<file path="src/rtl/mem_port_arbiter_pkg.sv">
// Shared definitions for the two-port memory arbiter: default widths and the
// state encoding that records which access was issued in the previous cycle.
package mem_port_arbiter_pkg;

  localparam int ADDR_W_DEF     = 6;
  localparam int DATA_W_DEF     = 32;
  localparam int STARVE_MAX_DEF = 3;

  typedef enum logic [1:0] {
    IDLE = 2'd0,
    RD_I = 2'd1,
    RD_D = 2'd2,
    WR_D = 2'd3
  } arb_state_e;

endpackage

</file>
<file path="src/rtl/mem_arb_starve_cnt.sv">
// Counts consecutive cycles in which the fetch port asked for the RAM and was
// refused; saturates at STARVE_MAX so the arbiter can force a fetch grant.
module mem_arb_starve_cnt
  import mem_port_arbiter_pkg::*;
#(
  parameter int STARVE_MAX = STARVE_MAX_DEF,
  parameter int CNT_W      = $clog2(STARVE_MAX + 1)
) (
  input  logic             clk,
  input  logic             rst,
  input  logic             req_i,
  input  logic             gnt_i,
  output logic [CNT_W-1:0] cnt_o,
  output logic             at_max_o
);

  localparam logic [CNT_W-1:0] CNT_MAX = CNT_W'(STARVE_MAX);

  logic [CNT_W-1:0] cnt_q, cnt_d;

  // Next count: grow on a refused request, hold at the ceiling, clear otherwise.
  always_comb begin
    cnt_d = '0;
    if (req_i && !gnt_i) begin
      cnt_d = (cnt_q == CNT_MAX) ? CNT_MAX : cnt_q + 1'b1;
    end
  end

  // Counter register, cleared by reset.
  always_ff @(posedge clk) begin
    if (rst) cnt_q <= '0;
    else     cnt_q <= cnt_d;
  end

  assign cnt_o    = cnt_q;
  assign at_max_o = (cnt_q == CNT_MAX);

endmodule

</file>
<file path="src/rtl/mem_port_arbiter.sv">
// Arbitrates a fetch port and a data port onto one single-port synchronous RAM
// (read latency 1). Data wins by default; a fetch refused STARVE_MAX times in a
// row is forced through. The state register remembers the previous cycle's
// access so read data can be steered to the right port one cycle later.
module mem_port_arbiter
  import mem_port_arbiter_pkg::*;
#(
  parameter int ADDR_W     = ADDR_W_DEF,
  parameter int DATA_W     = DATA_W_DEF,
  parameter int STARVE_MAX = STARVE_MAX_DEF
) (
  input  logic              clk,
  input  logic              rst,
  input  logic              i_req,
  input  logic [ADDR_W-1:0] i_addr,
  output logic              i_gnt,
  output logic              i_rvalid,
  output logic [DATA_W-1:0] i_rdata,
  input  logic              d_req,
  input  logic              d_we,
  input  logic [ADDR_W-1:0] d_addr,
  input  logic [DATA_W-1:0] d_wdata,
  output logic              d_gnt,
  output logic              d_rvalid,
  output logic [DATA_W-1:0] d_rdata,
  output logic [ADDR_W-1:0] ram_addr,
  output logic [DATA_W-1:0] ram_wdata,
  output logic              ram_wren,
  input  logic [DATA_W-1:0] ram_q
);

  localparam int CNT_W = $clog2(STARVE_MAX + 1);

  arb_state_e        state_q, state_d;
  logic [ADDR_W-1:0] addr_q, addr_d;
  logic [CNT_W-1:0]  starve_cnt;
  logic              starve_max;
  logic              force_i;

  mem_arb_starve_cnt #(
    .STARVE_MAX (STARVE_MAX),
    .CNT_W      (CNT_W)
  ) u_starve (
    .clk      (clk),
    .rst      (rst),
    .req_i    (i_req),
    .gnt_i    (i_gnt),
    .cnt_o    (starve_cnt),
    .at_max_o (starve_max)
  );

  // A starved fetch overrides the data port's default priority; no grants in reset.
  assign force_i = i_req & starve_max;
  assign i_gnt   = ~rst & i_req & (force_i | ~d_req);
  assign d_gnt   = ~rst & d_req & ~force_i;

  // RAM address follows the granted port and otherwise holds its last value.
  always_comb begin
    addr_d = addr_q;
    if (rst)        addr_d = '0;
    else if (i_gnt) addr_d = i_addr;
    else if (d_gnt) addr_d = d_addr;
  end

  // Remember the last driven address so idle cycles keep it stable.
  always_ff @(posedge clk) begin
    addr_q <= addr_d;
  end

  assign ram_addr  = addr_d;
  assign ram_wdata = d_wdata;
  assign ram_wren  = d_gnt & d_we;

  // Next state encodes the access issued in this cycle.
  always_comb begin
    state_d = IDLE;
    if (i_gnt)                state_d = RD_I;
    else if (d_gnt && !d_we)  state_d = RD_D;
    else if (d_gnt && d_we)   state_d = WR_D;
  end

  // State register; reset discards any read issued just before it.
  always_ff @(posedge clk) begin
    if (rst) state_q <= IDLE;
    else     state_q <= state_d;
  end

  // Read data returns one cycle after the grant; steer the valid by state.
  assign i_rvalid = ~rst & (state_q == RD_I);
  assign d_rvalid = ~rst & (state_q == RD_D);
  assign i_rdata  = ram_q;
  assign d_rdata  = ram_q;

endmodule
</file>
<file path="config.mk">
export PLATFORM = asap7
export DESIGN_NAME = mem_port_arbiter
export DESIGN_NICKNAME = d
export VERILOG_FILES = /design/src/rtl/mem_port_arbiter_pkg.sv /design/src/rtl/mem_arb_starve_cnt.sv /design/src/rtl/mem_port_arbiter.sv
export SDC_FILE = /design/constraint.sdc
export NUM_CORES = 1
export LEC_CHECK = 0
export ABC_CLOCK_PERIOD_IN_PS = 333
export BUFFER_PORTS_ARGS = -buffer_cell BUFx2_ASAP7_75t_R
export CAP_MARGIN = 5
export CORE_MARGIN = 0.75
export CORE_UTILIZATION = 30
export CORNER = TC
export CTS_CLUSTER_DIAMETER = 10
export DETAILED_ROUTE_END_ITERATION = 12
export GPL_TIMING_DRIVEN = 1
export PLACE_DENSITY_LB_ADDON = 0.25
export RECOVER_POWER = 50
export SLEW_MARGIN = 15
export SYNTH_ARGS = -nofsm -noshare
export SYNTH_HDL_FRONTEND = slang
export SYNTH_SLANG_ARGS = --single-unit
</file>
<file path="constraint.sdc">
# times in ps, capacitances in fF
create_clock -name clk -period 333 [get_ports clk]
set_clock_uncertainty 15 [all_clocks]
set_input_delay 49.95 -clock clk [delete_from_list [all_inputs] [get_ports clk]]
set_output_delay 49.95 -clock clk [all_outputs]
set_load 5 [all_outputs]
</file>
== Word-level counts from Yosys, hierarchy flattened ==
Index checks and enable logic that the tools add are counted.

* Add/subtract/negate cells: 1
* Mux-type cells: 7
* Equality and inequality tests: 3
* Reduce and logical (&&, ||, !) cells: 7
* Bitwise gates (word level): 13

{| class="wikitable"
|+ Operators with widths
! cell !! number
|-
| 6-bit 2-to-1 mux || 3
|-
| 1-bit bitwise AND || 8
|-
| 2-bit 2-to-1 mux || 3
|-
| 2-bit equality test, second input constant || 2
|-
| 1-bit NOT || 4
|-
| 2-bit OR reduction || 2
|-
| 1-bit logical AND || 3
|-
| 2-bit by 1-bit adder with 2-bit output, second input constant || 1
|-
| 2-bit by 1-bit equality test with 1-bit output, second input constant || 1
|-
| 1-bit logical NOT || 2
|-
| 1-bit 2-to-1 mux || 1
|-
| 1-bit OR || 1
|}

* Bits of input ports: 81
* Flip-flop bits (word level): 10
* Logic and storage cells: 35

== Depth between registers and ports, before layout ==
Gate-level depths: netlist of the first run.

* Depth in word-level cells: 8
* Depth in mapped cells: 5
* Mapped depth without buffers: 4

== Hierarchy ==
A second synthesis of the first run with hierarchy kept.

* Cells, all modules: 159
* Area, all modules: 15.076 um^2

{| class="wikitable"
|+ By module, submodules not included
! module !! seq. area each (um^2) !! cells an instance !! area an instance (um^2) !! instances
|-
| mem_port_arbiter || 2.333 || 150 || 13.953 || 1
|-
| mem_arb_starve_cnt || 0.583 || 9 || 1.123 || 1
|}

== Least setup slack after synthesis of the first run ==
OpenSTA, ideal clock, no wires.

* Path type: register -> output
* Start: reg u_starve.cnt_q[0] (netlist: u_starve.cnt_o[0])
* End: out ram_addr[1]
* Slack: 61.7 ps
* Data arrival time: 206.3 ps
* Stages on the path, launching flop included: 6
* Cell sequence: DFFHQNx1 NOR2x2 AO211x2 BUFx6f AO221x1 OA211x2

* Cells in the longest elaborated chain, start to end: 7
* Elaborated cells between the ends (all ways): 9

{| class="wikitable"
|+ Ends and longest elaborated chain
! what !! line !! source
|-
| from (decl) || mem_arb_starve_cnt.sv:19 || <nowiki>logic [CNT_W-1:0] cnt_q, cnt_d;</nowiki>
|-
| from (signal assigned) || mem_arb_starve_cnt.sv:32 || <nowiki>else cnt_q <= cnt_d;</nowiki>
|-
| 2-bit equality test * || mem_arb_starve_cnt.sv:36 || <nowiki>assign at_max_o = (cnt_q == CNT_MAX);</nowiki>
|-
| 1-bit bitwise AND * || mem_port_arbiter.sv:53 || <nowiki>assign force_i = i_req & starve_max;</nowiki>
|-
| 1-bit NOT || mem_port_arbiter.sv:55 || <nowiki>assign d_gnt = ~rst & d_req & ~force_i;</nowiki>
|-
| 1-bit bitwise AND || mem_port_arbiter.sv:55 ||
|-
| 6-bit 2-to-1 mux || mem_port_arbiter.sv:62 || <nowiki>else if (d_gnt) addr_d = d_addr;</nowiki>
|-
| 6-bit 2-to-1 mux * || mem_port_arbiter.sv:61 || <nowiki>else if (i_gnt) addr_d = i_addr;</nowiki>
|-
| 6-bit 2-to-1 mux * || mem_port_arbiter.sv:60 || <nowiki>if (rst) addr_d = '0;</nowiki>
|-
| to (decl) || mem_port_arbiter.sv:26 || <nowiki>output logic [ADDR_W-1:0] ram_addr,</nowiki>
|}

Mark *: on every way between the ends. The rest lies on a longest branch, timed or not.

== Final worst setup path of the first run ==
* Start: reg u_starve.cnt_q[1] (netlist: u_starve.cnt_o[1])
* End: out ram_addr[5]

The elaborated chain is that of the path after synthesis.

==> impl_metrics.toml, run 1 <==
[run_status]
outcome = "completed"

[timing]
finalSetupViolCount = 0
rsz0062_at_grt = "false"
slew_headroom_pct = 87.8
fmax_ghz = 3.10
timing_hold_violations_final = 0
fin_ws_ps = 9.91
maxSlewViolCount = 0
period_share_pct = 97.0
hold_ws_ps = 24.2
period_minus_slack_ps = 323
tightest_slew_ps = 38.9
finalSetupTns_ps = 0

[run]
maxCapViolations = 0

[synth]
mappedNetlistArea_um2 = 14.2
yosysTopAreaCell = "BUFx2"
synth_top_cell_area_share_pct = 49.8
synth_fa_ha_area_share_pct = 0
synth_cell_types = 18
syn_inst = 151
synthSimpleGateAreaFrac_pct = 12.7
ys_warn_count = 1
syn_nets = 232
synth_comb_area_leader = "buffers and inverters"
synth-xor-area-share_pct = 1.13
avgSynthCellArea_um2 = 0.0939
ys_seq_area_share_pct = 20.6
ys_seq_elements = 10
synth-compound-area-share_pct = 11.3
synth_top_cells_by_area = "BUFx2 50%, DFFHQNx1 21%, AND2x2 3.7%, AND3x1 3.1%, INVx1 2.8%"

[cells_and_area]
final_cell_mix = "29 x BUFx2, 10 x DFFHQNx1, 9 x INVx1"
nets = 173
post-route-util_pct = 24.9
final_common_cell = "BUFx2"
instances_no_fill = 141
num_antenna_cells = 0
nFillCells = 228
layout-drive-gt1-share_pct = 62.6
area_growth_pct = -18.9

[placement]
dp_worst_setup_slack_ps = 34.2
place_congestion = 0.498
placed_cells = 130
dp_hpwl_um = 181
io_buffers = 27

[clock_network]
h-tree-depth = 1
clock_latency_ps = 39
cts_tree = "done"
clk_path_buf_depth = 2
clock-sinks = 10
cts_made_buffers = 3
path_clk_slew_ps = 19
cts_root_buffer = "BUFx2"

[die]
core_um2 = 46.3
pin_count = 188
fp.dieH_um = 8.38
rows = 25
dieArea_um2 = 70.2
die_x_um = 8.38
start_util_pct = 30.6

[global_routing]
grt_pass1_vias = 775
grt_pass1_wl_um = 361
track_usage_pct = 4.29
grt_max_degree = 11
grt.overflow.total = 0

[detailed_routing]
drtIter0Drc = 20
wl_per_cell_um = 1.69
ant_nets = 0
drt-pass1-iter-count = 4
via_count = 795
drcViolationCount = 0
drt_wl_total_um = 238
wl_m3_um = 85
avgViaCountPerCell = 5.64
dr_wl_m4_um = 41
wl_m2_um = 70

[critical_path]
regToRegSetupSlack_ps = 119
r2r-start = "u_starve.cnt_o[1]$_SDFF_PP0_"
start_kind = "flip-flop"
crit_type = "flip-flop to output pin"
critPathArrivalTime_ps = 258
worstPathMaxFanout = 4
path_depth = 5
critPathBufInv = 1
critPathCapture = "ram_addr[5]"
cp_cell_sequence = "NOR2x2, OA21x2, AO221x2, OA211x2, BUFx2"
r2r_end = "addr_q[4]$_DFF_P_"
critPathLaunch = "u_starve.cnt_o[1]$_SDFF_PP0_"
critical-path-top-delay-family = "compound AO/OA/AOI/OAI gates"
slowest_stage = "DFFHQNx1"
r2r_cells = 5
critPathRequiredTime_ps = 268
cpPeakStageDelay_ps = 64
endpoint_kind = "output pin"

[pwr]
power_density_mw_per_mm2 = 7780
p_leak_nw = 9.21
irDropWorstVdd_mv = 1.67

[worst_hold_path]
hp-class = "input port to flip-flop"
## cell families after synthesis
kind of cell,count (synthesis)
buf+inv,108
xor+xnor,1
compound gates,12
flops,10
simple gates,20
## final cells by class
| cell class | count | area (um2) | area share (%) |
|---|---|---|---|
| Sequential cell | 10 | 2.92 | 25.3 |
| Timing Repair Buffer | 34 | 2.60 | 22.6 |
| Multi-Input combinational cell | 34 | 3.81 | 33.1 |
| Tap cell | 50 | 1.46 | 12.7 |
| Inverter | 9 | 0.394 | 3.42 |
| Clock buffer | 4 | 0.335 | 2.92 |
## report_power, final
group	total, W	switching [W]	internal (W)
clock network	0.0000274	0.0000127	0.0000147
logic	0.0000230	0.0000117	0.0000113
registers	0.0000392	0.00000103	0.0000381
## per-stage QoR
stage          total power [W]  instance area (um2)
2_1_floorplan         0.000106                 14.2
3_3_place_gp         0.0000618                 10.4
3_5_place_dp         0.0000619                 10.4
4_1_cts              0.0000894                 11.3
5_1_grt              0.0000927                 11.5
6_report             0.0000895                 11.5
## Yosys cell counts
library cell	count
AND2x2	6
AND3x1	5
AO211x2	1
AO221x1	2
AO221x2	1
AO32x1	3
BUFx2	97
BUFx3	1
BUFx6f	1
DFFHQNx1	10
INVx1	9
NAND2x1	4
NOR2x2	1
OA211x2	3
OA21x2	1
OAI21x1	1
OR2x2	4
XOR2x2	1
## registers in the layout, indices dropped and copies added, names as in the netlist
| name | cells |
|---|---|
| state_q | 2 |
| addr_q | 6 |
| u_starve.cnt_o | 2 |
## how the worst min path moves through the flow
stage,from,endpoint,slack (ps),depth (start not counted)
2_1_floorplan,u_starve.cnt_o[0]$_SDFF_PP0_,u_starve.cnt_o[0]$_SDFF_PP0_,52,1
3_3_place_gp,u_starve.cnt_o[0]$_SDFF_PP0_,u_starve.cnt_o[0]$_SDFF_PP0_,53,1
3_5_place_dp,u_starve.cnt_o[0]$_SDFF_PP0_,u_starve.cnt_o[0]$_SDFF_PP0_,55,1
4_1_cts,i_req,u_starve.cnt_o[0]$_SDFF_PP0_,24,2
5_1_grt,i_addr[5],addr_q[5]$_DFF_P_,25,2
6_report,i_req,u_starve.cnt_o[0]$_SDFF_PP0_,24,2
## per-layer routing
metal	vias to the layer above	GRT usage, %	share of wire, %
M7	-	0	0
M6	0	1.40	2.1
M5	36	2.40	15
M4	129	3.79	17
M3	66	7.24	36
M2	304	7.20	29
M1	260	-	-
## timing repair
item,4_1_cts,5_1_grt
pin swaps,0,1
setup buffers,4,2
endpoints found under the setup margin,4,3
hold buffers,0,0
cloned,1,0
resized for setup,0,1
endpoints found under the hold margin,0,0
(Power assumes the default switching activity.)
==> inputs of run 2 (changes only) <==
--- a/config.mk
+++ b/config.mk
@@ -5,18 +5,22 @@
 export SDC_FILE = /design/constraint.sdc
 export NUM_CORES = 1
 export LEC_CHECK = 0
+export ABC_AREA = 1
 export ABC_CLOCK_PERIOD_IN_PS = 333
 export BUFFER_PORTS_ARGS = -buffer_cell BUFx2_ASAP7_75t_R
 export CAP_MARGIN = 5
 export CORE_MARGIN = 0.75
-export CORE_UTILIZATION = 30
+export CORE_UTILIZATION = 32
 export CORNER = TC
 export CTS_CLUSTER_DIAMETER = 10
 export DETAILED_ROUTE_END_ITERATION = 12
 export GPL_TIMING_DRIVEN = 1
 export PLACE_DENSITY_LB_ADDON = 0.25
 export RECOVER_POWER = 50
+export SKIP_LAST_GASP = 1
 export SLEW_MARGIN = 15
 export SYNTH_ARGS = -nofsm -noshare
 export SYNTH_HDL_FRONTEND = slang
+export SYNTH_HIERARCHICAL = 1
+export SYNTH_MINIMUM_KEEP_SIZE = 0
 export SYNTH_SLANG_ARGS = --single-unit
==> impl_metrics.toml, run 2 <==
[run_status]
outcome = "completed"

[timing]
slew_headroom_pct = 78.0
period_minus_slack_ps = 319
rsz0062_at_grt = "false"
tightest_slew_ps = 70.4
timing_hold_violations_final = 0
period_share_pct = 95.8
finalSetupViolCount = 0
finalSetupTns_ps = 0
maxSlewViolCount = 0
fmax_ghz = 3.14

[clock_network]
clock-sinks = 10
cts_hold_buffers = 0
clk_path_buf_depth = 2
cts_tree = "done"
cts_root_buffer = "BUFx2"
h-tree-depth = 1
path_clk_slew_ps = 21
clock_latency_ps = 39
cts_made_buffers = 3

[detailed_routing]
drtIter0Drc = 9
ant_nets = 0
wl_per_cell_um = 1.48
drcViolationCount = 0
avgViaCountPerCell = 5.37
via_count = 805
drt_wl_total_um = 222
drt-pass1-iter-count = 2

[critical_path]
crit_type = "flip-flop to output pin"
critPathArrivalTime_ps = 254
critPathRequiredTime_ps = 268
cpPeakStageDelay_ps = 71
cp_cell_sequence = "NOR2x2, NOR2x1, NOR2x2, NOR2x1, AOI21x1, BUFx2"
start_kind = "flip-flop"
slowest_stage = "DFFHQNx1"
endpoint_kind = "output pin"
worstPathMaxFanout = 8

[die]
start_util_pct = 33.8
core_um2 = 47.4
die_x_um = 8.58
pin_count = 188
dieArea_um2 = 73.5
rows = 25
fp.dieH_um = 8.58

[synth]
ys_warn_count = 33
mappedNetlistArea_um2 = 16.0
syn_nets = 243
syn_inst = 162
avgSynthCellArea_um2 = 0.0989

[cells_and_area]
largest_reg_flops = 6
layout-drive-gt1-share_pct = 51.0
multi_input_area_um2 = 5.42
top_register = "addr_q"
nets = 182
design_area_um2 = 13.0
register_area_um2 = 2.92
num_antenna_cells = 0
area_growth_pct = -18.9
nFillCells = 238
final_common_cell = "BUFx2"
final_cell_mix = "30 x BUFx2, 12 x AOI21x1, 10 x DFFHQNx1"

[global_routing]
grt.overflow.total = 0
grt_max_degree = 10
grt_pass1_wl_um = 355
track_usage_pct = 3.74
grt_pass1_vias = 862

[run]
maxCapViolations = 0

[placement]
dpl_cell_area_um2 = 12.2
io_buffers = 27
dp_hpwl_um = 183
place_congestion = 0.498

[pwr]
power_density_mw_per_mm2 = 7120
irDropWorstVdd_mv = 0.950
p_leak_nw = 10.4

[worst_hold_path]
hp-class = "input port to flip-flop"
## run 2: path summary, 6_finish.rpt
path	depth (start not counted)	slack (ps)	from	to
worst min register to register	3	52	addr_q[5]$_DFF_P_	addr_q[5]$_DFF_P_
worst min-delay path	3	16	i_addr[2]	addr_q[2]$_DFF_P_
worst max register to register	7	98	u_starve/cnt_o[0]$_SDFF_PP0_	u_starve/cnt_o[1]$_SDFF_PP0_
worst max-delay path	6	14	u_starve/cnt_o[0]$_SDFF_PP0_	ram_addr[2]
## run 2: repair_timing
action                                  in CTS  in global routing
setup buffers                                3                  1
cloned                                       0                  0
resized for setup                            1                  0
hold endpoints to repair                     0                  0
endpoints found under the setup margin       6                  6
pin swaps                                    1                  1
## run 2: stage by stage
stage / instances / power, W / util [%] / worst slack [ps] / hold slack [ps]
CTS: 149 / 0.0000934 / 27.2 / 8.46 / 14.9
global placement: 142 / 0.0000662 / 25.7 / 38.1 / 53.4
finish: 150 / 0.0000925 / 27.4 / 14.1 / 16.1
detailed placement: 142 / 0.0000663 / 25.7 / 36.5 / 52.6
floorplan: 162 / 0.000110 / - / 50.6 / 42.5
global route: 150 / 0.0000963 / 27.4 / 3.13 / 13.8
## run 2: layout make-up
class	instances	area share [%]
inverter	7	3.70
timing repair buffer	31	18.3
tap	50	11.2
multi-input combinational	48	41.8
clock buffer	4	2.58
sequential	10	22.4
## run 2: worst max-delay path: cells and delay by family, from the launching register on
kind | cells | cell delay, ps
and+or+nand+nor | 4 | 94
DFF | 1 | 71
AOI/OAI and AO/OA | 1 | 17
buffers and inverters | 1 | 30
## run 2: power by group
group | leakage, nW | switching, W | internal [W]
Combinational | 7.85 | 0.0000158 | 0.00000973
Sequential | 2.25 | 0.00000147 | 0.0000382
Clock | 0.341 | 0.0000126 | 0.0000147
Total | 10.4 | 0.0000299 | 0.0000626
## run 2: routing by layer
metal	global-route usage (%)	routed length [um]	vias up
M1	-	-	280
M2	6.26	72	317
M3	6.38	85	56
M4	2.03	25	115
M5	2.94	30	37
M6	1.81	7	0
M7	0	0	-
==> inputs of run 3 (changes only) <==
--- a/config.mk
+++ b/config.mk
@@ -9,8 +9,10 @@
 export ABC_CLOCK_PERIOD_IN_PS = 333
 export BUFFER_PORTS_ARGS = -buffer_cell BUFx2_ASAP7_75t_R
 export CAP_MARGIN = 5
+export CELL_PAD_IN_SITES_DETAIL_PLACEMENT = 2
+export CELL_PAD_IN_SITES_GLOBAL_PLACEMENT = 2
 export CORE_MARGIN = 0.75
-export CORE_UTILIZATION = 32
+export CORE_UTILIZATION = 14
 export CORNER = TC
 export CTS_CLUSTER_DIAMETER = 10
 export DETAILED_ROUTE_END_ITERATION = 12
==> impl_metrics.toml, run 3 (synthesis gave the netlist of run 2 again) <==
[die]
rows = 39
pin_count = 188
die_x_um = 12.2
start_util_pct = 14.2
core_um2 = 113
fp.dieH_um = 12.2
dieArea_um2 = 149

[timing]
tightest_slew_ps = 75.8
fmax_ghz = 3.12
period_minus_slack_ps = 321
finalSetupTns_ps = 0
timing_hold_violations_final = 0
slew_headroom_pct = 76.3
hold_ws_ps = 10.4
finalSetupViolCount = 0
period_share_pct = 96.4
maxSlewViolCount = 0
rsz0062_at_grt = "false"

[cells_and_area]
layout-drive-gt1-share_pct = 51.5
nFillCells = 479
post-route-util_pct = 12.5
largest_reg_flops = 6
multi_input_area_um2 = 5.51
top_register = "addr_q"
area_growth_pct = -11.8
final_cell_mix = "27 x BUFx2, 12 x AOI21x1, 10 x DFFHQNx1"
register_area_um2 = 2.92
num_antenna_cells = 0
instances_no_fill = 181
nets = 186
final_common_cell = "BUFx2"

[clock_network]
cts_made_buffers = 3
path_clk_slew_ps = 15
cts_root_buffer = "BUFx4"
clock-sinks = 10
h-tree-depth = 1
cts_tree = "done"
clock_latency_ps = 47
clk_path_buf_depth = 2

[critical_path]
endpoint_kind = "output pin"
start_kind = "flip-flop"
critPathBufInv = 1
critical-path-top-delay-family = "simple AND/OR/NAND/NOR gates"
cpPeakStageDelay_ps = 64
cp_cell_sequence = "NOR2x2, NOR2x1, NOR2x1, NOR2x1, AOI21x1, BUFx2"
path_common_cell = "NOR2x1"
critPathRequiredTime_ps = 268
slowest_stage = "DFFHQNx1"
crit_type = "flip-flop to output pin"
worstPathMaxFanout = 4
critPathArrivalTime_ps = 256

[detailed_routing]
wl_m2_um = 106
drt-pass1-iter-count = 2
wl_per_cell_um = 1.57
dr_wl_m4_um = 35
drcViolationCount = 0
drtIter0Drc = 11
via_count = 837
wl_m3_um = 116
ant_nets = 0
avgViaCountPerCell = 4.62
drt_wl_total_um = 285

[global_routing]
grt.overflow.total = 0
track_usage_pct = 2.33
grt_pass1_wl_um = 422
grt_pass1_vias = 842
grt_max_degree = 10

[run]
maxCapViolations = 0

[placement]
place_congestion = 0.500
placed_cells = 170
io_buffers = 27
dp_hpwl_um = 223

[worst_hold_path]
hp-class = "input port to flip-flop"

[run_status]
outcome = "completed"

[pwr]
p_leak_nw = 11.0
irDropWorstVdd_mv = 0.960
power_density_mw_per_mm2 = 6720
run 3: worst paths after layout:
kind / from / end / slack [ps] / cells after the start
worst max-delay path: u_starve/cnt_o[1]$_SDFF_PP0_ / ram_addr[4] / 12 / 6
worst min-delay path: i_addr[3] / addr_q[3]$_DFF_P_ / 10 / 3
worst max register to register: u_starve/cnt_o[1]$_SDFF_PP0_ / u_starve/cnt_o[0]$_SDFF_PP0_ / 100 / 7
worst min register to register: addr_q[3]$_DFF_P_ / addr_q[3]$_DFF_P_ / 53 / 3
run 3: power by group:
part	internal, W	switching [W]
sequential	0.0000385	0.00000137
clock	0.0000162	0.0000120
combinational	0.0000103	0.0000167
run 3: tightest hold or removal path, delay by kind of cell:
family                 cells  cell delay, ps
buffers and inverters      1              16
AO/OA/AOI/OAI              2              20
run 3: repair_timing:
item,4_1_cts,5_1_grt
setup buffers,6,1
hold buffers,0,0
gates cloned,1,0
endpoints found under the setup margin,6,6
pin swaps,4,1
gates resized for setup,1,0
endpoints found under the hold margin,0,0
run 3: area by class of cell:
class	count	share of cell area, %
sequential	10	20.6
inverter	7	3.41
tap	78	16.1
timing repair buffer	34	18.7
clock buffer	3	2.17
multi-input combinational	49	39.0
run 3: through the flow:
stage               total power (W)  worst slack, ps  area [um2]
detailed placement        0.0000669             32.7        13.0
CTS                       0.0000965            0.369        14.0
finish                    0.0000950             12.0        14.1
floorplan                  0.000110             50.6        16.0
global route              0.0000989             2.08        14.1
global placement          0.0000667             37.6        13.0
run 3: routing by layer:
| metal | track usage (%) | share of wire, % | up-vias |
|---|---|---|---|
| M7 | 0 | 0 | - |
| M6 | 0.557 | 1.1 | 0 |
| M5 | 0.776 | 8.1 | 28 |
| M4 | 1.71 | 12 | 137 |
| M3 | 4.15 | 41 | 43 |
| M2 | 4.57 | 37 | 341 |
| M1 | - | - | 288 |
